Note: the PDK is modified. The flow below ran on IHP SG13G2 with a modified .lib file, in which the cells' delays, pin capacitances and power were randomly rescaled. The results are therefore not those of the original IHP SG13G2. The other PDK files (.lef, .gds, wire RC) are unchanged.

File: src/rtl/pc_pkg.sv
// Shared constants and jump-target helper for the PC sequencer slice.
package pc_pkg;

  localparam logic [31:0] PC_RESET_VEC = 32'h0000_3000;

  localparam int unsigned PC_PRIO_NONE       = 0;
  localparam int unsigned PC_PRIO_JUMP       = 1;
  localparam int unsigned PC_PRIO_REDIR_BASE = 2;

  // J-type targets replace the low 28 bits and keep the upper region of pc+4.
  localparam int unsigned PC_JUMP_REGION_LSB = 28;

  function automatic logic [63:0] pc_jump_target(input logic [63:0] pc_plus4,
                                                 input logic [63:0] imm);
    logic [63:0] low_mask;
    low_mask = (64'd1 << PC_JUMP_REGION_LSB) - 64'd1;
    return (pc_plus4 & ~low_mask) | ((imm << 2) & low_mask);
  endfunction

endpackage

File: src/rtl/pc_sequencer_if.sv
// Request/response bundle between the pipeline control and the PC sequencer.
interface pc_sequencer_if #(
  parameter int unsigned ADDR_W    = 32,
  parameter int unsigned NUM_REDIR = 2,
  parameter int unsigned JIMM_W    = 26
);

  logic                          stall;
  logic [NUM_REDIR-1:0]          redir_valid;
  logic [NUM_REDIR*ADDR_W-1:0]   redir_target;
  logic                          jump_valid;
  logic [JIMM_W-1:0]             jump_imm;

  logic [ADDR_W-1:0]             pc;
  logic [ADDR_W-1:0]             pc_plus4;
  logic                          pending;
  logic                          redirect_taken;
  logic                          align_err;

  modport master (
    output stall, redir_valid, redir_target, jump_valid, jump_imm,
    input  pc, pc_plus4, pending, redirect_taken, align_err
  );

  modport slave (
    input  stall, redir_valid, redir_target, jump_valid, jump_imm,
    output pc, pc_plus4, pending, redirect_taken, align_err
  );

endinterface

File: src/rtl/pc_redirect_arb.sv
// Combinational priority encoder: none < jump < redirect ch0 < ... < ch(N-1).
module pc_redirect_arb
  import pc_pkg::*;
#(
  parameter int unsigned ADDR_W    = 32,
  parameter int unsigned NUM_REDIR = 2,
  parameter int unsigned PRIO_W    = 2
) (
  input  logic [NUM_REDIR-1:0]        redir_valid,
  input  logic [NUM_REDIR*ADDR_W-1:0] redir_target,
  input  logic                        jump_valid,
  input  logic [ADDR_W-1:0]           jump_target,
  output logic [PRIO_W-1:0]           prio,
  output logic [ADDR_W-1:0]           target
);

  always_comb begin
    prio   = PRIO_W'(PC_PRIO_NONE);
    target = '0;
    if (jump_valid) begin
      prio   = PRIO_W'(PC_PRIO_JUMP);
      target = jump_target;
    end
    // Ascending scan: later (older-stage) channels override earlier ones.
    for (int unsigned k = 0; k < NUM_REDIR; k++) begin
      if (redir_valid[k]) begin
        prio   = PRIO_W'(PC_PRIO_REDIR_BASE + k);
        target = redir_target[k*ADDR_W +: ADDR_W];
      end
    end
  end

endmodule

File: src/rtl/pc_sequencer.sv
// Fetch PC register with prioritised redirects and a stall-time pending slot.
// Optional PC_ALIGN_CHECK_EN: clear target bits [1:0] and raise sticky align_err.
module pc_sequencer
  import pc_pkg::*;
#(
  parameter int unsigned       ADDR_W    = 32,
  parameter logic [ADDR_W-1:0] RESET_VEC = ADDR_W'(PC_RESET_VEC),
  parameter int unsigned       NUM_REDIR = 2,
  parameter int unsigned       JIMM_W    = 26
) (
  input logic           clk,
  input logic           reset,
  pc_sequencer_if.slave bus
);

  localparam int unsigned PRIO_W = $clog2(NUM_REDIR + 2);

  logic [ADDR_W-1:0] pc_q, pc_d;
  logic              pend_q, pend_d;
  logic [PRIO_W-1:0] pend_prio_q, pend_prio_d;
  logic [ADDR_W-1:0] pend_tgt_q, pend_tgt_d;
  logic              redirect_taken_q, redirect_taken_d;
`ifdef PC_ALIGN_CHECK_EN
  logic              align_err_q, align_err_d;
`endif

  logic [ADDR_W-1:0] pc_plus4;
  logic [ADDR_W-1:0] jump_target;
  logic [PRIO_W-1:0] live_prio;
  logic [ADDR_W-1:0] live_tgt;
  logic              live_wins;
  logic              sel_used;
  logic [ADDR_W-1:0] sel_tgt;

  assign pc_plus4    = pc_q + ADDR_W'(4);
  assign jump_target = ADDR_W'(pc_jump_target(64'(pc_plus4), 64'(bus.jump_imm)));

  pc_redirect_arb #(
    .ADDR_W    (ADDR_W),
    .NUM_REDIR (NUM_REDIR),
    .PRIO_W    (PRIO_W)
  ) u_arb (
    .redir_valid  (bus.redir_valid),
    .redir_target (bus.redir_target),
    .jump_valid   (bus.jump_valid),
    .jump_target  (jump_target),
    .prio         (live_prio),
    .target       (live_tgt)
  );

  // pend_prio_q is zero whenever nothing is pending, so any live request wins then.
  assign live_wins = live_prio > pend_prio_q;

  always_comb begin
    pc_d             = pc_q;
    pend_d           = pend_q;
    pend_prio_d      = pend_prio_q;
    pend_tgt_d       = pend_tgt_q;
    redirect_taken_d = 1'b0;
`ifdef PC_ALIGN_CHECK_EN
    align_err_d      = align_err_q;
`endif
    sel_used         = 1'b0;
    sel_tgt          = pc_plus4;

    if (live_wins) begin
      sel_used = 1'b1;
      sel_tgt  = live_tgt;
    end else if (pend_q) begin
      sel_used = 1'b1;
      sel_tgt  = pend_tgt_q;
    end

    if (!bus.stall) begin
`ifdef PC_ALIGN_CHECK_EN
      if (sel_used && (sel_tgt[1:0] != 2'b00)) begin
        sel_tgt[1:0] = 2'b00;
        align_err_d  = 1'b1;
      end
`endif
      pc_d             = sel_tgt;
      pend_d           = 1'b0;
      pend_prio_d      = '0;
      redirect_taken_d = sel_used;
    end else if (live_wins) begin
      pend_d      = 1'b1;
      pend_prio_d = live_prio;
      pend_tgt_d  = live_tgt;
    end
  end

  always_ff @(posedge clk) begin
    if (reset) begin
      pc_q             <= RESET_VEC;
      pend_q           <= 1'b0;
      pend_prio_q      <= '0;
      pend_tgt_q       <= '0;
      redirect_taken_q <= 1'b0;
`ifdef PC_ALIGN_CHECK_EN
      align_err_q      <= 1'b0;
`endif
    end else begin
      pc_q             <= pc_d;
      pend_q           <= pend_d;
      pend_prio_q      <= pend_prio_d;
      pend_tgt_q       <= pend_tgt_d;
      redirect_taken_q <= redirect_taken_d;
`ifdef PC_ALIGN_CHECK_EN
      align_err_q      <= align_err_d;
`endif
    end
  end

  assign bus.pc             = pc_q;
  assign bus.pc_plus4       = pc_plus4;
  assign bus.pending        = pend_q;
  assign bus.redirect_taken = redirect_taken_q;
`ifdef PC_ALIGN_CHECK_EN
  assign bus.align_err      = align_err_q;
`else
  assign bus.align_err      = 1'b0;
`endif

endmodule

File: src/flat_wrapper.sv
// flat-port wrapper written by rule: the top's interface ports become plain ports
module pc_sequencer_flat import pc_pkg::*;
#(
  parameter int unsigned       ADDR_W    = 32,
  parameter logic [ADDR_W-1:0] RESET_VEC = ADDR_W'(PC_RESET_VEC),
  parameter int unsigned       NUM_REDIR = 2,
  parameter int unsigned       JIMM_W    = 26
)
  (clk, reset, bus_stall, bus_redir_valid, bus_redir_target, bus_jump_valid, bus_jump_imm, bus_pc, bus_pc_plus4, bus_pending, bus_redirect_taken, bus_align_err);
  pc_sequencer_if #(.ADDR_W(ADDR_W), .NUM_REDIR(NUM_REDIR), .JIMM_W(JIMM_W)) bus_i ();
  input logic clk;
  input logic reset;
  input wire logic [$bits(bus_i.stall)-1:0] bus_stall;
  input wire logic [$bits(bus_i.redir_valid)-1:0] bus_redir_valid;
  input wire logic [$bits(bus_i.redir_target)-1:0] bus_redir_target;
  input wire logic [$bits(bus_i.jump_valid)-1:0] bus_jump_valid;
  input wire logic [$bits(bus_i.jump_imm)-1:0] bus_jump_imm;
  output wire logic [$bits(bus_i.pc)-1:0] bus_pc;
  output wire logic [$bits(bus_i.pc_plus4)-1:0] bus_pc_plus4;
  output wire logic [$bits(bus_i.pending)-1:0] bus_pending;
  output wire logic [$bits(bus_i.redirect_taken)-1:0] bus_redirect_taken;
  output wire logic [$bits(bus_i.align_err)-1:0] bus_align_err;
  assign bus_i.stall = bus_stall;
  assign bus_i.redir_valid = bus_redir_valid;
  assign bus_i.redir_target = bus_redir_target;
  assign bus_i.jump_valid = bus_jump_valid;
  assign bus_i.jump_imm = bus_jump_imm;
  assign bus_pc = bus_i.pc;
  assign bus_pc_plus4 = bus_i.pc_plus4;
  assign bus_pending = bus_i.pending;
  assign bus_redirect_taken = bus_i.redirect_taken;
  assign bus_align_err = bus_i.align_err;
  pc_sequencer #(.ADDR_W(ADDR_W), .RESET_VEC(RESET_VEC), .NUM_REDIR(NUM_REDIR), .JIMM_W(JIMM_W)) u_core (.clk(clk), .reset(reset), .bus(bus_i));
endmodule
File: config.mk
export PLATFORM = ihp-sg13g2
export DESIGN_NAME = pc_sequencer_flat
export DESIGN_NICKNAME = d
export VERILOG_FILES = /design/src/rtl/pc_pkg.sv /design/src/rtl/pc_sequencer_if.sv /design/src/rtl/pc_redirect_arb.sv /design/src/rtl/pc_sequencer.sv /design/src/flat_wrapper.sv
export SDC_FILE = /design/constraint.sdc
export NUM_CORES = 1
export LEC_CHECK = 0
export BUFFER_PORTS_ARGS = -buffer_cell sg13g2_buf_2
export CORE_MARGIN = 20
export CORE_UTILIZATION = 40
export DETAILED_ROUTE_END_ITERATION = 10
export LIB_FILES = /design/modified/sg13g2_stdcell_typ_1p20V_25C.lib
export MAX_ROUTING_LAYER = Metal4
export PLACE_DENSITY = 0.7
export SYNTH_ARGS = -nofsm -noshare
export SYNTH_HDL_FRONTEND = slang
export SYNTH_SLANG_ARGS = --single-unit
File: constraint.sdc
create_clock -name clk -period 1.2 [get_ports clk]
set_input_delay 0.3 -clock clk [delete_from_list [all_inputs] [get_ports clk]]
set_output_delay 0.3 -clock clk [all_outputs]
set_load 0.05 [all_outputs]
File: ihp-sg13g2_excerpts/config.mk
# Excerpt of ihp-sg13g2/config.mk
# A value set with ?= is a default, which the design's own settings replace.
export DONT_USE_CELLS += \
sg13g2_lgcp_1 \
sg13g2_sighold \
sg13g2_slgcp_1 \
sg13g2_dfrbp_2
export IO_PLACER_V ?= Metal2
export IO_PLACER_H ?= Metal3
export CORE_MARGIN ?= 17.5
export PLACE_DENSITY ?= 0.65
export MIN_ROUTING_LAYER    ?= Metal2
export MAX_ROUTING_LAYER    ?= Metal5
File: ihp-sg13g2_excerpts/tech.lef
# Excerpt of ihp-sg13g2/lef/sg13g2_tech.lef
LAYER Metal1
  TYPE ROUTING ;
  DIRECTION HORIZONTAL ;
  PITCH 0.42 ;
  WIDTH 0.16 ;
END Metal1
LAYER Metal2
  TYPE ROUTING ;
  DIRECTION VERTICAL ;
  PITCH 0.48 ;
  WIDTH 0.20 ;
END Metal2
LAYER Metal3
  TYPE ROUTING ;
  DIRECTION HORIZONTAL ;
  PITCH 0.42 ;
  WIDTH 0.20 ;
END Metal3
LAYER Metal4
  TYPE ROUTING ;
  DIRECTION VERTICAL ;
  PITCH 0.48 ;
  WIDTH 0.20 ;
END Metal4
LAYER Metal5
  TYPE ROUTING ;
  DIRECTION HORIZONTAL ;
  PITCH 0.42 ;
  WIDTH 0.20 ;
END Metal5
# Excerpt of ihp-sg13g2/lef/sg13g2_stdcell.lef
SITE CoreSite
  CLASS CORE ;
  SIZE 0.48 BY 3.78 ;
END CoreSite
File: ihp-sg13g2_excerpts/setRC.tcl
# Excerpt of ihp-sg13g2/setRC.tcl
# kohm/um and pF/um, for estimates until the routed wires are extracted.
set_layer_rc -layer Metal2 -resistance 2.53519E-03 -capacitance 1.69121E-04
set_layer_rc -layer Metal3 -resistance 1.54329E-03 -capacitance 1.82832E-04
set_layer_rc -layer Metal4 -resistance 6.31424E-04 -capacitance 1.66454E-04
set_layer_rc -layer Metal5 -resistance 6.84051E-04 -capacitance 8.57431E-05
set_wire_rc -signal -resistance 2.07259E-03 -capacitance 1.73072E-04
set_wire_rc -clock -resistance 2.48603E-03 -capacitance 1.44812E-04
File: ihp-sg13g2_excerpts/modified/cells.lib
/* modified .lib: these are not the original PDK's values */
/* An excerpt, not the whole library; the values are the modified ones that the flow read. It holds,
   for a selection of cell families, the type with the most instances after synthesis of run 1. Some
   cells of the worst setup path after synthesis of run 1 are included. Delay tables are given for
   some arcs of that path, cut to the rows and columns near its slews and loads. Where several
   tables fit an arc's edges, the slowest sets its delay; tables that set no delay on this path are
   left out. The other tables are samples, cut to their first index points. Everything else is left
   out. */
/* /design/modified/sg13g2_stdcell_typ_1p20V_25C.lib (modified) */
library (sg13g2_stdcell_typ_1p20V_25C) {
  delay_model : table_lookup;
  capacitive_load_unit (1,pf);
  leakage_power_unit : "1pW";
  time_unit : "1ns";
  voltage_unit : "1V";
  nom_voltage : 1.2;
  power_lut_template (POWER_7x7ds1) {
    variable_1 : input_transition_time;
    variable_2 : total_output_net_capacitance;
  }
  lu_table_template (TIMING_DELAY_7x7ds1) {
    variable_1 : input_net_transition;
    variable_2 : total_output_net_capacitance;
  }
  power_lut_template (passive_POWER_7x1ds1) {
    variable_1 : input_transition_time;
  }
  cell (sg13g2_a21oi_1) {
    area : 9.072;
    cell_leakage_power : 304.509;
    pin (Y) {
      direction : "output";
      function : "!((A1*A2)+B1)";
      timing () {
        related_pin : "A1";
        timing_sense : negative_unate;
        timing_type : combinational;
        cell_rise (TIMING_DELAY_7x7ds1) {
          index_1 ("0.0186, 0.0966");
          index_2 ("0.001, 0.0234");
          values ( \
            "0.0379973, 0.144749", \
            "0.0588447, 0.171041" \
          );
        }
      }
      internal_power () {
        related_pin : "B1";
        rise_power (POWER_7x7ds1) {
          index_1 ("0.0186, 0.0966");
          index_2 ("0.001, 0.0234");
          values ( \
            "0.00286621, 0.00343808", \
            "0.00279024, 0.00312001" \
          );
        }
      }
    }
    pin (A1) {
      direction : "input";
      capacitance : 0.00334545;
      rise_capacitance : 0.00331437;
      fall_capacitance : 0.00337653;
    }
    pin (A2) {
      direction : "input";
      capacitance : 0.00338493;
      rise_capacitance : 0.00343636;
      fall_capacitance : 0.00333351;
    }
    pin (B1) {
      direction : "input";
      capacitance : 0.0031949;
      rise_capacitance : 0.00327317;
      fall_capacitance : 0.00311665;
    }
  }
  cell (sg13g2_and2_1) {
    area : 9.072;
    cell_leakage_power : 183.021;
    pin (X) {
      direction : "output";
      function : "(A*B)";
      timing () {
        related_pin : "A";
        timing_sense : positive_unate;
        timing_type : combinational;
        cell_rise (TIMING_DELAY_7x7ds1) {
          index_1 ("0.0186, 0.0966, 0.174");
          index_2 ("0.001, 0.0234, 0.039");
          values ( \
            "0.0391155, 0.0796984, 0.105483", \
            "0.0581074, 0.0992645, 0.125004", \
            "0.0705705, 0.112215, 0.138088" \
          );
        }
      }
    }
    pin (A) {
      direction : "input";
      capacitance : 0.00244086;
      rise_capacitance : 0.0024426;
      fall_capacitance : 0.00243911;
    }
    pin (B) {
      direction : "input";
      capacitance : 0.00243468;
      rise_capacitance : 0.00248592;
      fall_capacitance : 0.00238343;
    }
  }
  cell (sg13g2_buf_1) {
    area : 7.2576;
    cell_leakage_power : 144.515;
    pin (X) {
      direction : "output";
      function : "A";
      timing () {
        related_pin : "A";
        timing_sense : positive_unate;
        timing_type : combinational;
        cell_rise (TIMING_DELAY_7x7ds1) {
          index_1 ("0.0186, 0.0966");
          index_2 ("0.001, 0.0234");
          values ( \
            "0.0243534, 0.0565044", \
            "0.0406574, 0.0731217" \
          );
        }
      }
    }
    pin (A) {
      direction : "input";
      capacitance : 0.00294241;
      rise_capacitance : 0.00298055;
      fall_capacitance : 0.00290427;
    }
  }
  cell (sg13g2_dfrbpq_1) {
    area : 48.9888;
    cell_leakage_power : 857.667;
    pin (Q) {
      direction : "output";
      function : "IQ";
      timing () {
        related_pin : "CLK";
        timing_sense : non_unate;
        timing_type : rising_edge;
        cell_rise (TIMING_DELAY_7x7ds1) {
          index_1 ("0.0186, 0.0966");
          index_2 ("0.039, 0.0648, 0.108");
          values ( \
            "0.174816, 0.22225, 0.301147", \
            "0.200068, 0.247266, 0.326216" \
          );
        }
      }
    }
    pin (CLK) {
      direction : "input";
      capacitance : 0.00335131;
      rise_capacitance : 0.00359291;
      fall_capacitance : 0.00306944;
      internal_power () {
        rise_power (passive_POWER_7x1ds1) {
          index_1 ("0.0186, 0.0966, 0.174");
          values ( \
            "0.013919, 0.0134322, 0.0134655" \
          );
        }
      }
    }
    pin (D) {
      direction : "input";
      capacitance : 0.00171774;
      rise_capacitance : 0.00170553;
      fall_capacitance : 0.00172996;
    }
    pin (RESET_B) {
      direction : "input";
      capacitance : 0.00615486;
      rise_capacitance : 0.00616687;
      fall_capacitance : 0.00614484;
    }
    ff (IQ,IQN) {
      clear : "RESET_B'";
      clocked_on : "CLK";
      next_state : "D";
    }
  }
  cell (sg13g2_inv_1) {
    area : 5.4432;
    cell_leakage_power : 91.9847;
    pin (Y) {
      direction : "output";
      function : "!(A)";
      timing () {
        related_pin : "A";
        timing_sense : negative_unate;
        timing_type : combinational;
        cell_rise (TIMING_DELAY_7x7ds1) {
          index_1 ("0.0186, 0.0966, 0.174");
          index_2 ("0.001, 0.0234, 0.039");
          values ( \
            "0.0150122, 0.0619747, 0.09354", \
            "0.0290784, 0.0929867, 0.12581", \
            "0.0361053, 0.117552, 0.154203" \
          );
        }
      }
    }
    pin (A) {
      direction : "input";
      capacitance : 0.00361299;
      rise_capacitance : 0.00367819;
      fall_capacitance : 0.00354779;
    }
  }
  cell (sg13g2_mux2_1) {
    area : 18.144;
    cell_leakage_power : 325.167;
    pin (X) {
      direction : "output";
      function : "(!S*A0)+(S*A1)";
      timing () {
        related_pin : "A0";
        timing_sense : positive_unate;
        timing_type : combinational;
        cell_rise (TIMING_DELAY_7x7ds1) {
          index_1 ("0.0186, 0.0966, 0.174");
          index_2 ("0.001, 0.0234");
          values ( \
            "0.0482127, 0.0913093", \
            "0.0698852, 0.113185", \
            "0.0846331, 0.128478" \
          );
        }
      }
    }
    pin (A0) {
      direction : "input";
      capacitance : 0.00350349;
      rise_capacitance : 0.00355699;
      fall_capacitance : 0.00344998;
    }
    pin (A1) {
      direction : "input";
      capacitance : 0.00363461;
      rise_capacitance : 0.00368789;
      fall_capacitance : 0.00358132;
    }
    pin (S) {
      direction : "input";
      capacitance : 0.00636339;
      rise_capacitance : 0.0064217;
      fall_capacitance : 0.00630508;
    }
  }
  cell (sg13g2_nand2_1) {
    area : 7.2576;
    cell_leakage_power : 205.551;
    pin (Y) {
      direction : "output";
      function : "!(A*B)";
      internal_power () {
        related_pin : "B";
        rise_power (POWER_7x7ds1) {
          index_1 ("0.0186, 0.0966, 0.174");
          index_2 ("0.001, 0.0234, 0.039");
          values ( \
            "0.00257032, 0.00276473, 0.00273221", \
            "0.00236931, 0.00258536, 0.0025922", \
            "0.0025226, 0.0025041, 0.00255299" \
          );
        }
      }
    }
    pin (A) {
      direction : "input";
      capacitance : 0.00297251;
      rise_capacitance : 0.00301547;
      fall_capacitance : 0.00292955;
    }
    pin (B) {
      direction : "input";
      capacitance : 0.00306746;
      rise_capacitance : 0.00318891;
      fall_capacitance : 0.00294601;
    }
  }
  cell (sg13g2_nand4_1) {
    area : 10.8864;
    pin (Y) {
      direction : "output";
      function : "!(A*B*C*D)";
      timing () {
        related_pin : "C";
        timing_sense : negative_unate;
        timing_type : combinational;
        cell_fall (TIMING_DELAY_7x7ds1) {
          index_1 ("0.174, 0.3294");
          index_2 ("0.001, 0.0234");
          values ( \
            "0.099438, 0.253668", \
            "0.120882, 0.291593" \
          );
        }
      }
    }
    pin (A) {
      direction : "input";
      capacitance : 0.00295716;
      rise_capacitance : 0.00298954;
      fall_capacitance : 0.00292477;
    }
    pin (B) {
      direction : "input";
      capacitance : 0.00310065;
      rise_capacitance : 0.00320019;
      fall_capacitance : 0.0030011;
    }
    pin (C) {
      direction : "input";
      capacitance : 0.00311994;
      rise_capacitance : 0.00323257;
      fall_capacitance : 0.00300731;
    }
    pin (D) {
      direction : "input";
      capacitance : 0.00308932;
      rise_capacitance : 0.00321491;
      fall_capacitance : 0.00296374;
    }
  }
  cell (sg13g2_nor2_1) {
    area : 7.2576;
    cell_leakage_power : 235.503;
    pin (Y) {
      direction : "output";
      function : "!(A+B)";
    }
    pin (A) {
      direction : "input";
      capacitance : 0.0031319;
      rise_capacitance : 0.00310255;
      fall_capacitance : 0.00316126;
    }
    pin (B) {
      direction : "input";
      capacitance : 0.00300663;
      rise_capacitance : 0.00308255;
      fall_capacitance : 0.0029307;
    }
  }
  cell (sg13g2_nor4_1) {
    area : 10.8864;
    pin (Y) {
      direction : "output";
      function : "!(A+B+C+D)";
      timing () {
        related_pin : "A";
        timing_sense : negative_unate;
        timing_type : combinational;
        cell_rise (TIMING_DELAY_7x7ds1) {
          index_1 ("0.0186, 0.0966, 0.174");
          index_2 ("0.001, 0.0234");
          values ( \
            "0.0880612, 0.290778", \
            "0.107282, 0.310591", \
            "0.120089, 0.325266" \
          );
        }
      }
    }
    pin (A) {
      direction : "input";
      capacitance : 0.00307635;
      rise_capacitance : 0.00304097;
      fall_capacitance : 0.00311172;
    }
    pin (B) {
      direction : "input";
      capacitance : 0.00309309;
      rise_capacitance : 0.00308369;
      fall_capacitance : 0.00310248;
    }
    pin (C) {
      direction : "input";
      capacitance : 0.0030615;
      rise_capacitance : 0.00307576;
      fall_capacitance : 0.00304723;
    }
    pin (D) {
      direction : "input";
      capacitance : 0.00291757;
      rise_capacitance : 0.00301219;
      fall_capacitance : 0.00282295;
    }
  }
  cell (sg13g2_o21ai_1) {
    area : 9.072;
    cell_leakage_power : 320.399;
    pin (Y) {
      direction : "output";
      function : "!((A1+A2)*B1)";
      timing () {
        related_pin : "A1";
        timing_sense : negative_unate;
        timing_type : combinational;
        cell_rise (TIMING_DELAY_7x7ds1) {
          index_1 ("0.0186, 0.0966");
          index_2 ("0.001, 0.0234, 0.039");
          values ( \
            "0.0588205, 0.196792, 0.291266", \
            "0.0839065, 0.225308, 0.320031" \
          );
        }
      }
    }
    pin (A1) {
      direction : "input";
      capacitance : 0.00360756;
      rise_capacitance : 0.00370667;
      fall_capacitance : 0.00350844;
    }
    pin (A2) {
      direction : "input";
      capacitance : 0.00357444;
      rise_capacitance : 0.00377447;
      fall_capacitance : 0.00337442;
    }
    pin (B1) {
      direction : "input";
      capacitance : 0.0034343;
      rise_capacitance : 0.00353059;
      fall_capacitance : 0.00333801;
    }
  }
  cell (sg13g2_or2_2) {
    area : 10.8864;
    pin (X) {
      direction : "output";
      function : "(A+B)";
      timing () {
        related_pin : "B";
        timing_sense : positive_unate;
        timing_type : combinational;
        cell_fall (TIMING_DELAY_7x7ds1) {
          index_1 ("0.0186, 0.0966, 0.174");
          index_2 ("0.001, 0.0468, 0.078");
          values ( \
            "0.0902393, 0.152299, 0.181947", \
            "0.117362, 0.179614, 0.209508", \
            "0.139447, 0.202817, 0.232905" \
          );
        }
      }
    }
    pin (A) {
      direction : "input";
      capacitance : 0.00228416;
      rise_capacitance : 0.00227326;
      fall_capacitance : 0.00229507;
    }
    pin (B) {
      direction : "input";
      capacitance : 0.00212378;
      rise_capacitance : 0.00217251;
      fall_capacitance : 0.00207503;
    }
  }
  cell (sg13g2_or4_1) {
    area : 14.5152;
    cell_leakage_power : 301.585;
    pin (X) {
      direction : "output";
      function : "(A+B+C+D)";
    }
    pin (A) {
      direction : "input";
      capacitance : 0.0024067;
      rise_capacitance : 0.00241895;
      fall_capacitance : 0.00239445;
    }
    pin (B) {
      direction : "input";
      capacitance : 0.00232235;
      rise_capacitance : 0.00235499;
      fall_capacitance : 0.00228972;
    }
    pin (C) {
      direction : "input";
      capacitance : 0.00229188;
      rise_capacitance : 0.00233929;
      fall_capacitance : 0.00224448;
    }
    pin (D) {
      direction : "input";
      capacitance : 0.00221553;
      rise_capacitance : 0.00231251;
      fall_capacitance : 0.00211855;
    }
  }
  cell (sg13g2_tiehi) {
    area : 7.2576;
    cell_leakage_power : 75.4859;
    pin (L_HI) {
      direction : "output";
      function : "1";
    }
  }
  cell (sg13g2_xnor2_1) {
    area : 14.5152;
    cell_leakage_power : 327.209;
    pin (Y) {
      direction : "output";
      function : "!(A^B)";
    }
    pin (A) {
      direction : "input";
      capacitance : 0.00725211;
      rise_capacitance : 0.00729492;
      fall_capacitance : 0.00720929;
    }
    pin (B) {
      direction : "input";
      capacitance : 0.00656392;
      rise_capacitance : 0.0065914;
      fall_capacitance : 0.00653644;
    }
  }
  cell (sg13g2_xor2_1) {
    area : 14.5152;
    pin (X) {
      direction : "output";
      function : "(A^B)";
      timing () {
        related_pin : "B";
        timing_sense : positive_unate;
        timing_type : combinational;
        when : "!A";
        cell_rise (TIMING_DELAY_7x7ds1) {
          index_1 ("0.174, 0.3294, 0.6408");
          index_2 ("0.0234, 0.039, 0.0648");
          values ( \
            "0.209145, 0.281731, 0.402014", \
            "0.234868, 0.307627, 0.427738", \
            "0.272792, 0.345839, 0.465644" \
          );
        }
      }
    }
    pin (A) {
      direction : "input";
      capacitance : 0.0074114;
      rise_capacitance : 0.00749961;
      fall_capacitance : 0.00732318;
    }
    pin (B) {
      direction : "input";
      capacitance : 0.00662494;
      rise_capacitance : 0.00672963;
      fall_capacitance : 0.00652024;
    }
  }
}
# results with the modified .lib
**Word level (Yosys, flattened, before mapping)**

Index checks and enable logic that the tools add are counted.

- Bits in registers: 68

- $add $sub $neg: 1
- Magnitude comparators: 1
- Multiplexer cells: 10
- Bitwise gates (word level): 2
- Reduce and logical (&&, ||, !) cells: 3

Operators by type and width:

| operator | number |
|---|---|
| $mux 32 | 5 |
| $add 32x3->32 const B | 1 |
| $or 32x28->32 | 1 |
| $mux 2 | 2 |
| $reduce_or 2->1 | 2 |
| $mux 1 | 3 |
| $gt 2x2->1 | 1 |
| $reduce_and 2->1 | 1 |
| $not 1->1 | 1 |

**Logic depth before layout (Yosys ltp)**

Gate-level depths: netlist of run 1.

- Depth in word-level cells: 6
- Mapped depth: 9
- Mapped depth without buffers: 6

**Cells and area by module**

Synthesis of run 1 repeated with hierarchy kept, for this count alone.

- Cell total of the unflattened synthesis: 668
- Area, all modules: 9061.3 µm²

By module, submodules not included:

| module | times used | cells an instance | area each (µm²) |
|---|---|---|---|
| pc_sequencer | 1 | 520 | 7612.8 |
| pc_redirect_arb | 1 | 148 | 1448.5 |

**Least setup slack after synthesis of run 1**

Ideal clock, no wire load.

- Kind: reg-to-output
- From: reg u_core.pc_q[12] (netlist: u_core.bus.pc[12])
- To: out bus_pc_plus4[25]
- Data arrival time: 1107 ps
- Slack: -207 ps
- Stages on the path, launching flop included: 5
- Path buffers: 0
- Path through: dfrbpq_1 -> nand4_1 -> or2_2 -> nor4_1 -> xor2_1

- Cells in the longest elaborated chain, start to end: 1

RTL lines:

| item | line | text |
|---|---|---|
| start: declaration | pc_sequencer.sv:18 | `logic [ADDR_W-1:0] pc_q, pc_d;` |
| start signal: assignment | pc_sequencer.sv:103 | `pc_q <= pc_d;` |
| $add 32x3->32 | pc_sequencer.sv:35 | `assign pc_plus4 = pc_q + ADDR_W'(4);` |
| end: declaration | flat_wrapper.sv:19 | `output wire logic [$bits(bus_i.pc_plus4)-1:0] bus_pc_plus4;` |

No other way between the ends.

**Worst setup path in the final report of run 1**

- From: reg u_core.pc_q[12] (netlist: u_core.bus.pc[12])
- To: reg u_core.pc_q[15] (netlist: u_core.bus.pc[15])

- Cells in the longest elaborated chain, start to end: 3

RTL lines:

| item | line | text |
|---|---|---|
| $add 32x3->32 | pc_sequencer.sv:35 |  |
| $mux 32 | pc_sequencer.sv:69 | `end else if (pend_q) begin` |
| $mux 32 | pc_sequencer.sv:66 | `if (live_wins) begin` |

No other way between the ends.
A chain may end at the register's enable or synchronous reset.

**Cells and area after synthesis of run 1, for the excerpt's cell types**

Cells by type:

| cell type | number | area of all instances (µm²) |
|---|---|---|
| nand2_1 | 117 | 849.1 |
| dfrbpq_1 | 68 | 3331.2 |
| a21oi_1 | 66 | 598.8 |
| o21ai_1 | 64 | 580.6 |
| buf_1 | 49 | 355.6 |
| nor2_1 | 31 | 225.0 |
| inv_1 | 22 | 119.8 |
| xnor2_1 | 19 | 275.8 |
| nand4_1 | 14 | 152.4 |
| xor2_1 | 10 | 145.2 |
| and2_1 | 9 | 81.6 |
| mux2_1 | 7 | 127.0 |
| nor4_1 | 6 | 65.3 |
| or4_1 | 1 | 14.5 |
| or2_2 | 1 | 10.9 |
| tiehi | 1 | 7.3 |
| types not in the excerpt (15) | 128 | 1392.0 |
| total | 613 | 8332.1 |

**Cell delays on the worst setup path before layout of run 1**

Ideal clock, no wire load.

- Kind: reg-to-output
- Clock arrival at the launching flip-flop: 0.0000 ns

Arc by arc:

| cell type | pins | edges | slew at the input (ns) | output load (pF) | arc delay (ns) |
|---|---|---|---|---|---|
| dfrbpq_1 | CLK->Q | rise->rise | 0.0000 | 0.0675 | 0.2213 |
| nand4_1 | C->Y | rise->fall | 0.1848 | 0.0136 | 0.1884 |
| or2_2 | B->X | fall->fall | 0.1625 | 0.0094 | 0.1477 |
| nor4_1 | A->Y | fall->rise | 0.0362 | 0.0139 | 0.2088 |
| xor2_1 | B->X | rise->rise | 0.2199 | 0.0500 | 0.3406 |

- Data arrival time: 1.1069 ns
- Data required time: 0.9000 ns
- Slack: -0.2069 ns

# results with the modified .lib
==> results.yml, run 1 <==
timing:
  drv_fanout: 1
  fin_crit_ns: 1.348
  setup_tns_ns: -1.483
  rsz0062_at_grt: "true"
  setup_ws_ns: -0.1476
  relSlewSlack: 0.8953
  fmax_mhz: 742.0
  period_share: 1.123
  hold_violations: 0
  setup-violations-final: 21
  maxSlewViolCount: 0
  tightestPinTransition_ns: 0.2625
  fin_skew_ns: 0.01681
  holdWs_ns: 0.2033
detailed_routing:
  routed_wl_mm: 27.93
  via_count: 5926
  drtAntennaViolNets: 0
  wl_per_cell_um: 27.49
  drc: 0
  first_pass_iters: 4
  drt_iter0_drc: 375
  via_per_inst: 5.833
clock_network:
  hold_buffers: 0
  clk_pin_slew_worst_paths_ns: 0.01
  cts_htree_levels: 4
  cts_buffers: 17
  cts_tree: "done"
  root_buffer: "buf_8"
  insertion_delay_ns: 0.16
  cts_buffer_depth: 2
  clock_sinks: 68
floorplanning:
  row_count: 37
  initial_utilization: 0.4138
  nWellTaps: 0
  fp.coreArea_um2: 20140
  dieArea_um2: 33980
  die_x_um: 184.3
  num_io_pins: 163
  die_h_um: 184.3
power_and_ir_drop:
  p_int_uw: 6197
  p_switching_uw: 2015
  p_leak_uw: 0.7892
  powerDensity_nw_per_um2: 653.7
  swShare: 0.2453
  combPwrFrac: 0.164
  p_clk_frac: 0.325
  power_frac_seq: 0.511
  peakVddDrop_mv: 20.80
synth:
  syn_area_per_cell_um2: 13.59
  synthTopCellsByArea: "dfrbpq_1 (40%), nand2_1 (10%), a21oi_1 (7.2%), o21ai_1 (7.0%), a22oi_1 (5.1%)"
  synthTopCellsByCount: "nand2_1 (117), dfrbpq_1 (68), a21oi_1 (66)"
  synthFlopType: "dfrbpq_1"
  netlist_instances: 613
  synth.most_common_cell: "nand2_1"
  synth_cell_types: 31
  synth_area_um2: 8334
  synth-seq-cells: 68
  ys_warn_count: 1
  yosysTopAreaCellShare: 0.3998
  synth_top_area_cell: "dfrbpq_1"
  yosysSeqAreaShare: 0.3998
worst_setup_path:
  r2r_setup_slack_ns: -0.15
  setup.worst_path.class: "reg -> reg"
  path_max_fanout: 3
  critPathLaunchType: "register"
  r2r-end: "u_core.bus.pc[15]"
  endpoint_kind: "register"
  rr_startpoint: "u_core.bus.pc[12]"
  critical_path_required_ns: 1.27
  reg2reg_depth: 22
  arrival_ns: 1.41
run:
  drv_cap: 0
grt:
  grt_util_metal4: 0.002939
  grt_busiest_layer: "Metal2"
  use_metal3: 0.1666
  antenna_found_initial: 0
  grt_max_degree: 17
  grtUsageTotal: 0.1517
  grt.overflow.total: 0
  grt_pass1_vias: 5901
  grt_pass1_wl_mm: 41.46
  grtUsagemetal2: 0.2808
finish:
  fill_cells: 1112
  layout.nets: 1099
  area_growth_syn_to_layout_pct: 50.75
  utilization: 0.6238
  drive_gt1_frac: 0.2549
  antenna-diode-count: 0
  layout.cells.non_filler: 1016
min_path:
  worstHoldPathCells: 2
  min_from: "u_core.pend_tgt_q[26]"
  hold_end: "u_core.pend_tgt_q[26]"
  hp-class: "reg -> reg"
placement:
  io_buffers: 161
  pre_cts_slack_ns: 0.02539
  gp_congestion: 0.7204
  dp_hpwl_mm: 21.43
  dp_cells: 890
outcome:
  outcome: "finished with violations"
  violations: "max-fanout violations, negative setup slack"
-- power groups by stage --
| stage | Sequential (uW) | Clock [uW] | Combinational [uW] |
|---|---|---|---|
| final | 4200 | 2670 | 1350 |
| after floorplan | 4350 | 0 | 651 |
| after CTS | 4190 | 2680 | 1310 |
| after global routing | 4200 | 2820 | 1450 |
| after global placement | 4210 | 0 | 1210 |
| after detailed placement | 4220 | 0 | 1220 |
-- worst max-delay path, cell delays in order (launching register included) --
cell	delay, ns
dfrbpq_2	0.12
nand4_1	0.13
buf_2	0.06
nor4_2	0.12
buf_2	0.06
buf_8	0.03
buf_1	0.05
nand2_2	0.05
xnor2_1	0.10
buf_2	0.06
buf_1	0.03
buf_1	0.03
buf_1	0.03
buf_1	0.03
buf_1	0.03
buf_1	0.03
buf_1	0.03
buf_1	0.03
buf_1	0.03
buf_1	0.03
buf_1	0.04
o21ai_1	0.05
a221oi_1	0.10
-- registers in the layout (all words and copies together), names as in the netlist --
name and cells:
u_core.bus.pc 32, u_core.bus.pending 1, u_core.bus.redirect_taken 1, u_core.pend_prio_q 2, u_core.pend_tgt_q 32
-- cell type report --
cell class	count	area [um^2]	share of cell area
repair buffers	355	3135	0.2496
inverters	22	123.4	0.009821
tie cells	69	500.8	0.03986
clock inverters	9	48.99	0.003899
multi-input cells	470	4596	0.3658
clock buffers	23	798.3	0.06355
flip-flops and latches	68	3360	0.2675
-- metal layers --
metal / routed length [um] / vias up
Metal5: 0 / -
Metal4: 1513 / 0
Metal3: 12080 / 246
Metal2: 14330 / 2750
Metal1: - / 2930
-- cell families after synthesis --
family / share of synthesized area
simple gates: 0.2445
compound gates: 0.2289
buf+inv: 0.05923
flops: 0.3998
xor+xnor: 0.05052
mux: 0.01524
other cells: 0.001742
-- placed cells by master (no fill, tap or decap), types with 4 or more instances in the layout --
cell type / Yosys / layout
and3_1: 6 / 6
mux2_1: 7 / 7
a21o_1: 8 / 8
tiehi: 1 / 68
nor2_1: 31 / 30
xor2_1: 10 / 10
a22oi_1: 39 / 39
nand2_1: 117 / 109
nand2b_1: 15 / 15
dfrbpq_1: 68 / 52
nor4_2: 1 / 5
and2_1: 9 / 9
nor2b_1: 4 / 4
a221oi_1: 14 / 14
buf_8: 0 / 7
buf_16: 0 / 16
a21oi_1: 66 / 65
inv_1: 22 / 29
nor3_1: 10 / 8
buf_1: 49 / 158
nand3_1: 22 / 22
dfrbpq_2: 0 / 16
xnor2_1: 19 / 19
buf_2: 2 / 177
nand4_1: 14 / 14
o21ai_1: 64 / 64
buf_4: 0 / 20
nand2_2: 0 / 8
-- worst max path at each step --
stage | from | endpoint | slack [ns]
after floorplan | u_core.bus.pc[8] | bus_pc_plus4[30] | -0.18
after global placement | u_core.bus.pc[13] | bus_pc_plus4[31] | 0.02
after detailed placement | u_core.bus.pc[13] | bus_pc_plus4[31] | 0.03
after CTS | u_core.bus.pc[9] | bus_pc_plus4[22] | -0.05
after global routing | u_core.bus.pc[8] | u_core.bus.pc[30] | -0.27
final | u_core.bus.pc[12] | u_core.bus.pc[15] | -0.15
-- metrics by stage --
stage	total power (uW)	area (um^2)
final	8213	12560
after global routing	8475	12560
after CTS	8188	12300
after detailed placement	5442	10740
after global placement	5418	10740
after floorplan	5003	8896
-- repair_timing --
action	CTS	global route
setup buffers	81	42
pin swaps	24	31
resized for setup	25	35
endpoints found under the setup margin	18	28
Note: power is estimated with default switching activity, not from simulation.
==> inputs of run 2 (changes only) <==
Settings changed: PLACE_DENSITY 0.7 to 0.69, SYNTH_HIERARCHICAL from default to 1.
# results with the modified .lib
==> run 2 against run 1 <==
Compared with the run above:
- the run still ends with max-fanout violations, negative setup slack unresolved
- largest cell class unchanged
- global-route usage decreased by 1.5 points
- register-to-register slack improved by 0.11 ns
- maximum frequency grew 5.7%
- flip-flop and latch count is the same
- via count increased by 0.83%
- critical path type is now reg -> out
- critical endpoint is now bus_pc_plus4[19]
==> results.yml, run 2 <==
outcome:
  outcome: "finished with violations"
  violations: "max-fanout violations, negative setup slack"
power_and_ir_drop:
  p_clk_frac: 0.318
  p_leak_uw: 0.9315
  p_switching_uw: 2043
  powerDensity_nw_per_um2: 634.9
  swShare: 0.2467
  power_frac_seq: 0.512
  combPwrFrac: 0.170
  power_uw: 8282
  p_int_uw: 6238
  peakVddDrop_mv: 16.75
timing:
  maxSlewViolCount: 0
  fin_skew_ns: 0.004333
  tightestPinTransition_ns: 0.2299
  setup_ws_ns: -0.07539
  drv_fanout: 1
  fin_crit_ns: 1.275
  holdWs_ns: 0.2013
  setup-violations-final: 16
  rsz0062_at_grt: "true"
  relSlewSlack: 0.9083
  period_share: 1.063
  fmax_mhz: 784.1
  hold_violations: 0
finish:
  layout.nets: 1135
  layout.cells.non_filler: 1052
  drive_gt1_frac: 0.2510
  layout_commonest_cell: "buf_2"
  layout_common_cells: "buf_2 (179), buf_1 (149), nand2_1 (93)"
  area_growth_syn_to_layout_pct: 43.94
  antenna-diode-count: 0
  utilization: 0.5890
synth:
  netlist_instances: 668
  synthTopCellsByArea: "dfrbpq_1 (37%), a21oi_1 (8.3%), nand2_1 (7.7%), a22oi_1 (5.1%), nand3b_1 (5.0%)"
  ys_warn_count: 5
  synth_top_area_cell: "dfrbpq_1"
  synth_area_um2: 9063
  syn_area_per_cell_um2: 13.57
  synth.most_common_cell: "nand2_1"
  yosysSeqAreaShare: 0.3676
  synth-seq-cells: 68
  synthFlopType: "dfrbpq_1"
  synth_cell_types: 35
  yosysTopAreaCellShare: 0.3676
  synthTopCellsByCount: "nand2_1 (96), a21oi_1 (83), dfrbpq_1 (68)"
grt:
  grt_pass1_vias: 6057
  grt.overflow.total: 0
  grt_max_degree: 17
  grtUsageTotal: 0.1365
  antenna_found_initial: 0
  grt_pass1_wl_mm: 40.44
worst_setup_path:
  critPathTopFamily: "simple AND/OR/NAND/NOR gates"
  setup.worst_path.class: "reg -> out"
  reg2reg_depth: 15
  rr_startpoint: "u_core/bus.pc[2]"
  cpPeakStageDelay_ns: 0.17
  critPathLaunchType: "register"
  path_max_fanout: 6
  r2r_setup_slack_ns: -0.04
  slowest_stage: "nand3_1"
  arrival_ns: 0.98
  crit_chain: "nand3_1 > nor4_2 > buf_2 > buf_2 > nand4_1 > xor2_1 > inv_1 > buf_8"
  crit_buf_inv: 4
  endpoint_kind: "output pin"
  r2r-end: "u_core/bus.pc[28]"
  critical_path_required_ns: 0.90
  crit_top_cell: "buf_2"
floorplanning:
  initial_utilization: 0.4092
  num_io_pins: 163
  die_x_um: 190.5
  dieArea_um2: 36300
  nWellTaps: 0
  row_count: 39
  die_h_um: 190.5
  fp.coreArea_um2: 22150
placement:
  gp_congestion: 0.7173
  dp_hpwl_mm: 20.86
  pre_cts_slack_ns: -0.06438
  dp_cells: 953
  io_buffers: 161
detailed_routing:
  wl_per_cell_um: 25.70
  via_count: 5975
  via_per_inst: 5.680
  drc: 0
  drt_iter0_drc: 343
  routed_wl_mm: 27.04
  first_pass_iters: 7
  drtAntennaViolNets: 0
clock_network:
  hold_buffers: 0
  clock_sinks: 68
  cts_buffers: 17
  cts_tree: "done"
  cts_htree_levels: 4
  cts_buffer_depth: 2
  clk_pin_slew_worst_paths_ns: 0.01
  root_buffer: "buf_8"
  insertion_delay_ns: 0.15
min_path:
  hp-class: "reg -> reg"
  min_from: "u_core/pend_tgt_q[4]"
  hold_end: "u_core/pend_tgt_q[4]"
  worstHoldPathCells: 2
run:
  drv_cap: 0
[run 2: final cells by class]
| class | instances | area, um^2 |
|---|---|---|
| clock buffer | 20 | 771.1 |
| clock inverter | 12 | 65.32 |
| fill | 1213 | 9103 |
| inverter | 51 | 281.2 |
| multi-input combinational | 483 | 4939 |
| sequential | 68 | 3380 |
| tie | 71 | 515.3 |
| timing repair buffer | 347 | 3094 |
[run 2: kinds of logic after synthesis]
logic type / share of synthesized area
AOI/OAI and AO/OA: 0.1932
other: 0.001602
buffers and inverters: 0.09391
muxes: 0.01802
DFF: 0.3676
and+or+nand+nor: 0.2791
xor gates and xnor gates: 0.04645
[run 2: through the flow]
step,instance area [um^2],TNS [ns]
after detailed placement,11400,-0.07629
after CTS,12850,-0.5219
after global placement,11400,-0.05309
final,13050,-0.5402
after floorplan,9636,-0.8028
after global routing,13050,-1.549
[run 2: tightest hold or removal path, delay by kind of cell, from the launching register on]
kind	cells	cell delay, ns
AND/OR/NAND/NOR	1	0.03
flip-flops	1	0.11
AO/OA/AOI/OAI	1	0.04
[run 2: worst max path at each step]
stage	start	end	slack [ns]	cells after the start
global placement	u_core/bus.pc[2]	u_core/bus.pc[31]	-0.03	11
finish	u_core/bus.pc[11]	bus_pc_plus4[19]	-0.08	8
CTS	u_core/bus.pc[2]	bus_pc_plus4[19]	-0.06	9
detailed placement	u_core/bus.pc[2]	u_core/bus.pc[31]	-0.06	11
floorplan	u_core/bus.pc[2]	u_core/bus.pc[31]	-0.15	12
global route	u_core/bus.pc[11]	bus_pc_plus4[19]	-0.13	8
[run 2: power groups by stage]
stage	clock network [uW]	registers (uW)	logic, uW
floorplan	0	4400	737
global placement	0	4250	1310
detailed placement	0	4250	1320
CTS	2660	4230	1380
global route	2760	4250	1520
finish	2640	4240	1410
[run 2: per-layer routing]
layer / routed length (um) / up-vias / GRT usage
Metal3: 12960 / 157 / 0.1663
Metal2: 13040 / 2743 / 0.2341
Metal4: 1034 / 0 / 0.0001237
Metal1: - / 3075 / -
Metal5: 0 / - / -
[run 2: repair_timing]
action / 4_1_cts / 5_1_grt
setup endpoints to repair: 21 / 29
setup buffers: 57 / 18
pin swaps: 27 / 19
resized for setup: 35 / 26
==> inputs of run 3 (changes only) <==
Clock period 1.2 ns to 1.45 ns, I/O delays scaled along.
# results with the modified .lib
==> run 3 against run 2 <==
Compared with the run above:
- largest power group unchanged
- combinational power shrank 26%
- critical path depth shrank 2
- clock skew is essentially flat
- clock-buffer cell count is the same
- the flow finishes with violations (max-fanout violations)
- critical endpoint is now bus_pc_plus4[31]
==> results.yml, run 3 (synthesized netlist as in run 2, its figures left out) <==
outcome:
  outcome: "finished with violations"
  violations: "max-fanout violations"
finish:
  drive_gt1_frac: 0.2095
  fill_cells: 1340
  layout_common_cells: "buf_2 (167), buf_1 (98), nand2_1 (96)"
  area_growth_syn_to_layout_pct: 33.53
  layout.nets: 1052
  antenna-diode-count: 0
  layout_commonest_cell: "buf_2"
min_path:
  worstHoldPathCells: 2
  hold_end: "u_core/pend_tgt_q[1]"
  min_from: "u_core/pend_tgt_q[1]"
  hp-class: "reg -> reg"
placement:
  io_buffers: 161
  gp_congestion: 0.7175
  pre_cts_slack_ns: 0.08034
  dp_hpwl_mm: 20.66
worst_setup_path:
  path_max_fanout: 7
  endpoint_kind: "output pin"
  r2r-end: "u_core/bus.pc[28]"
  r2r_setup_slack_ns: 0.16
  reg2reg_depth: 14
  critical_path_required_ns: 1.09
  critPathLaunchType: "register"
  setup.worst_path.class: "reg -> out"
  rr_startpoint: "u_core/bus.pc[12]"
  arrival_ns: 1.03
detailed_routing:
  via_per_inst: 5.686
  wl_per_cell_um: 26.04
  routed_wl_mm: 25.23
  drt_iter0_drc: 296
  drtAntennaViolNets: 0
  drc: 0
  first_pass_iters: 4
  via_count: 5510
grt:
  grt_pass1_vias: 5691
  grt.overflow.total: 0
  grt_pass1_wl_mm: 38.25
  antenna_found_initial: 0
  grt_max_degree: 17
  grtUsageTotal: 0.1294
timing:
  maxSlewViolCount: 0
  period_share: 0.9582
  fin_skew_ns: 0.004480
  drv_fanout: 1
  holdWs_ns: 0.1995
  relSlewSlack: 0.9219
  setup_ws_ns: 0.06063
  fin_crit_ns: 1.389
  setup-violations-final: 0
  fmax_mhz: 719.8
  tightestPinTransition_ns: 0.1958
  hold_violations: 0
floorplanning:
  fp.coreArea_um2: 22150
  nWellTaps: 0
  row_count: 39
  die_h_um: 190.5
  num_io_pins: 163
  dieArea_um2: 36300
  die_x_um: 190.5
  initial_utilization: 0.4092
clock_network:
  cts_tree: "done"
  cts_buffer_depth: 2
  cts_buffers: 17
  insertion_delay_ns: 0.15
  clk_pin_slew_worst_paths_ns: 0.01
  hold_buffers: 0
  cts_htree_levels: 4
  clock_sinks: 68
  root_buffer: "buf_8"
run:
  drv_cap: 0
power_and_ir_drop:
  powerDensity_nw_per_um2: 557.5
  p_leak_uw: 0.9610
  peakVddDrop_mv: 8.035
## run 3: worst max-delay path by stage
stage | from | to | slack (ns)
3_3_place_gp | u_core/bus.pc[3] | bus_pc_plus4[26] | 0.13
5_1_grt | u_core/bus.pc[7] | bus_pc_plus4[30] | -0.003
2_1_floorplan | u_core/bus.pc[17] | u_core/bus.pc[31] | -0.004
6_report | u_core/bus.pc[16] | bus_pc_plus4[31] | 0.06
3_5_place_dp | u_core/bus.pc[3] | u_core/bus.pc[28] | 0.08
4_1_cts | u_core/bus.pc[4] | bus_pc_plus4[22] | 0.002
## run 3: timing repair
item | CTS | global route
setup buffers | 4 | 12
gates resized for setup | 1 | 6
endpoints found under the setup margin | 4 | 12
pin swaps | 5 | 10
## run 3: critical path, stage by stage, from the launching register on
cell      delay, ns
dfrbpq_1       0.17
and4_1         0.14
nand4_1        0.14
nor4_1         0.17
xor2_1         0.12
buf_2          0.05
buf_2          0.07
## run 3: cell type report
class / count / area (um^2) / share of cell area
Clock buffer: 20 / 771.1 / 0.06372
Clock inverter: 12 / 65.32 / 0.005397
Inverter: 51 / 277.6 / 0.02294
Multi-Input combinational cell: 483 / 4888 / 0.4039
Sequential cell: 68 / 3351 / 0.2769
Tie cell: 71 / 515.3 / 0.04258
Timing Repair Buffer: 264 / 2234 / 0.1846
## run 3: per-layer routing
layer,global-route usage,wire [um],vias up
Metal3,0.1628,12340,123
Metal1,-,-,2909
Metal2,0.2153,12130,2478
Metal4,0,763,0
Metal5,-,0,-
## run 3: per-stage QoR
stage | util | instance area [um^2] | instances | power (uW) | setup TNS [ns]
3_3_place_gp | 0.5011 | 11100 | 921 | 4558 | 0
5_1_grt | 0.5464 | 12100 | 969 | 6963 | -0.003091
4_1_cts | 0.5408 | 11980 | 957 | 6764 | 0
3_5_place_dp | 0.5011 | 11100 | 921 | 4573 | 0
6_report | 0.5464 | 12100 | 969 | 6747 | 0
2_1_floorplan | - | 9578 | 737 | 4232 | -0.003881
## run 3: where the power goes
group          internal (uW)  total, uW  switching, uW
Clock                   1320       2170            856
Sequential              3430       3520           89.6
Combinational            350       1050            703
Total                   5100       6750           1650
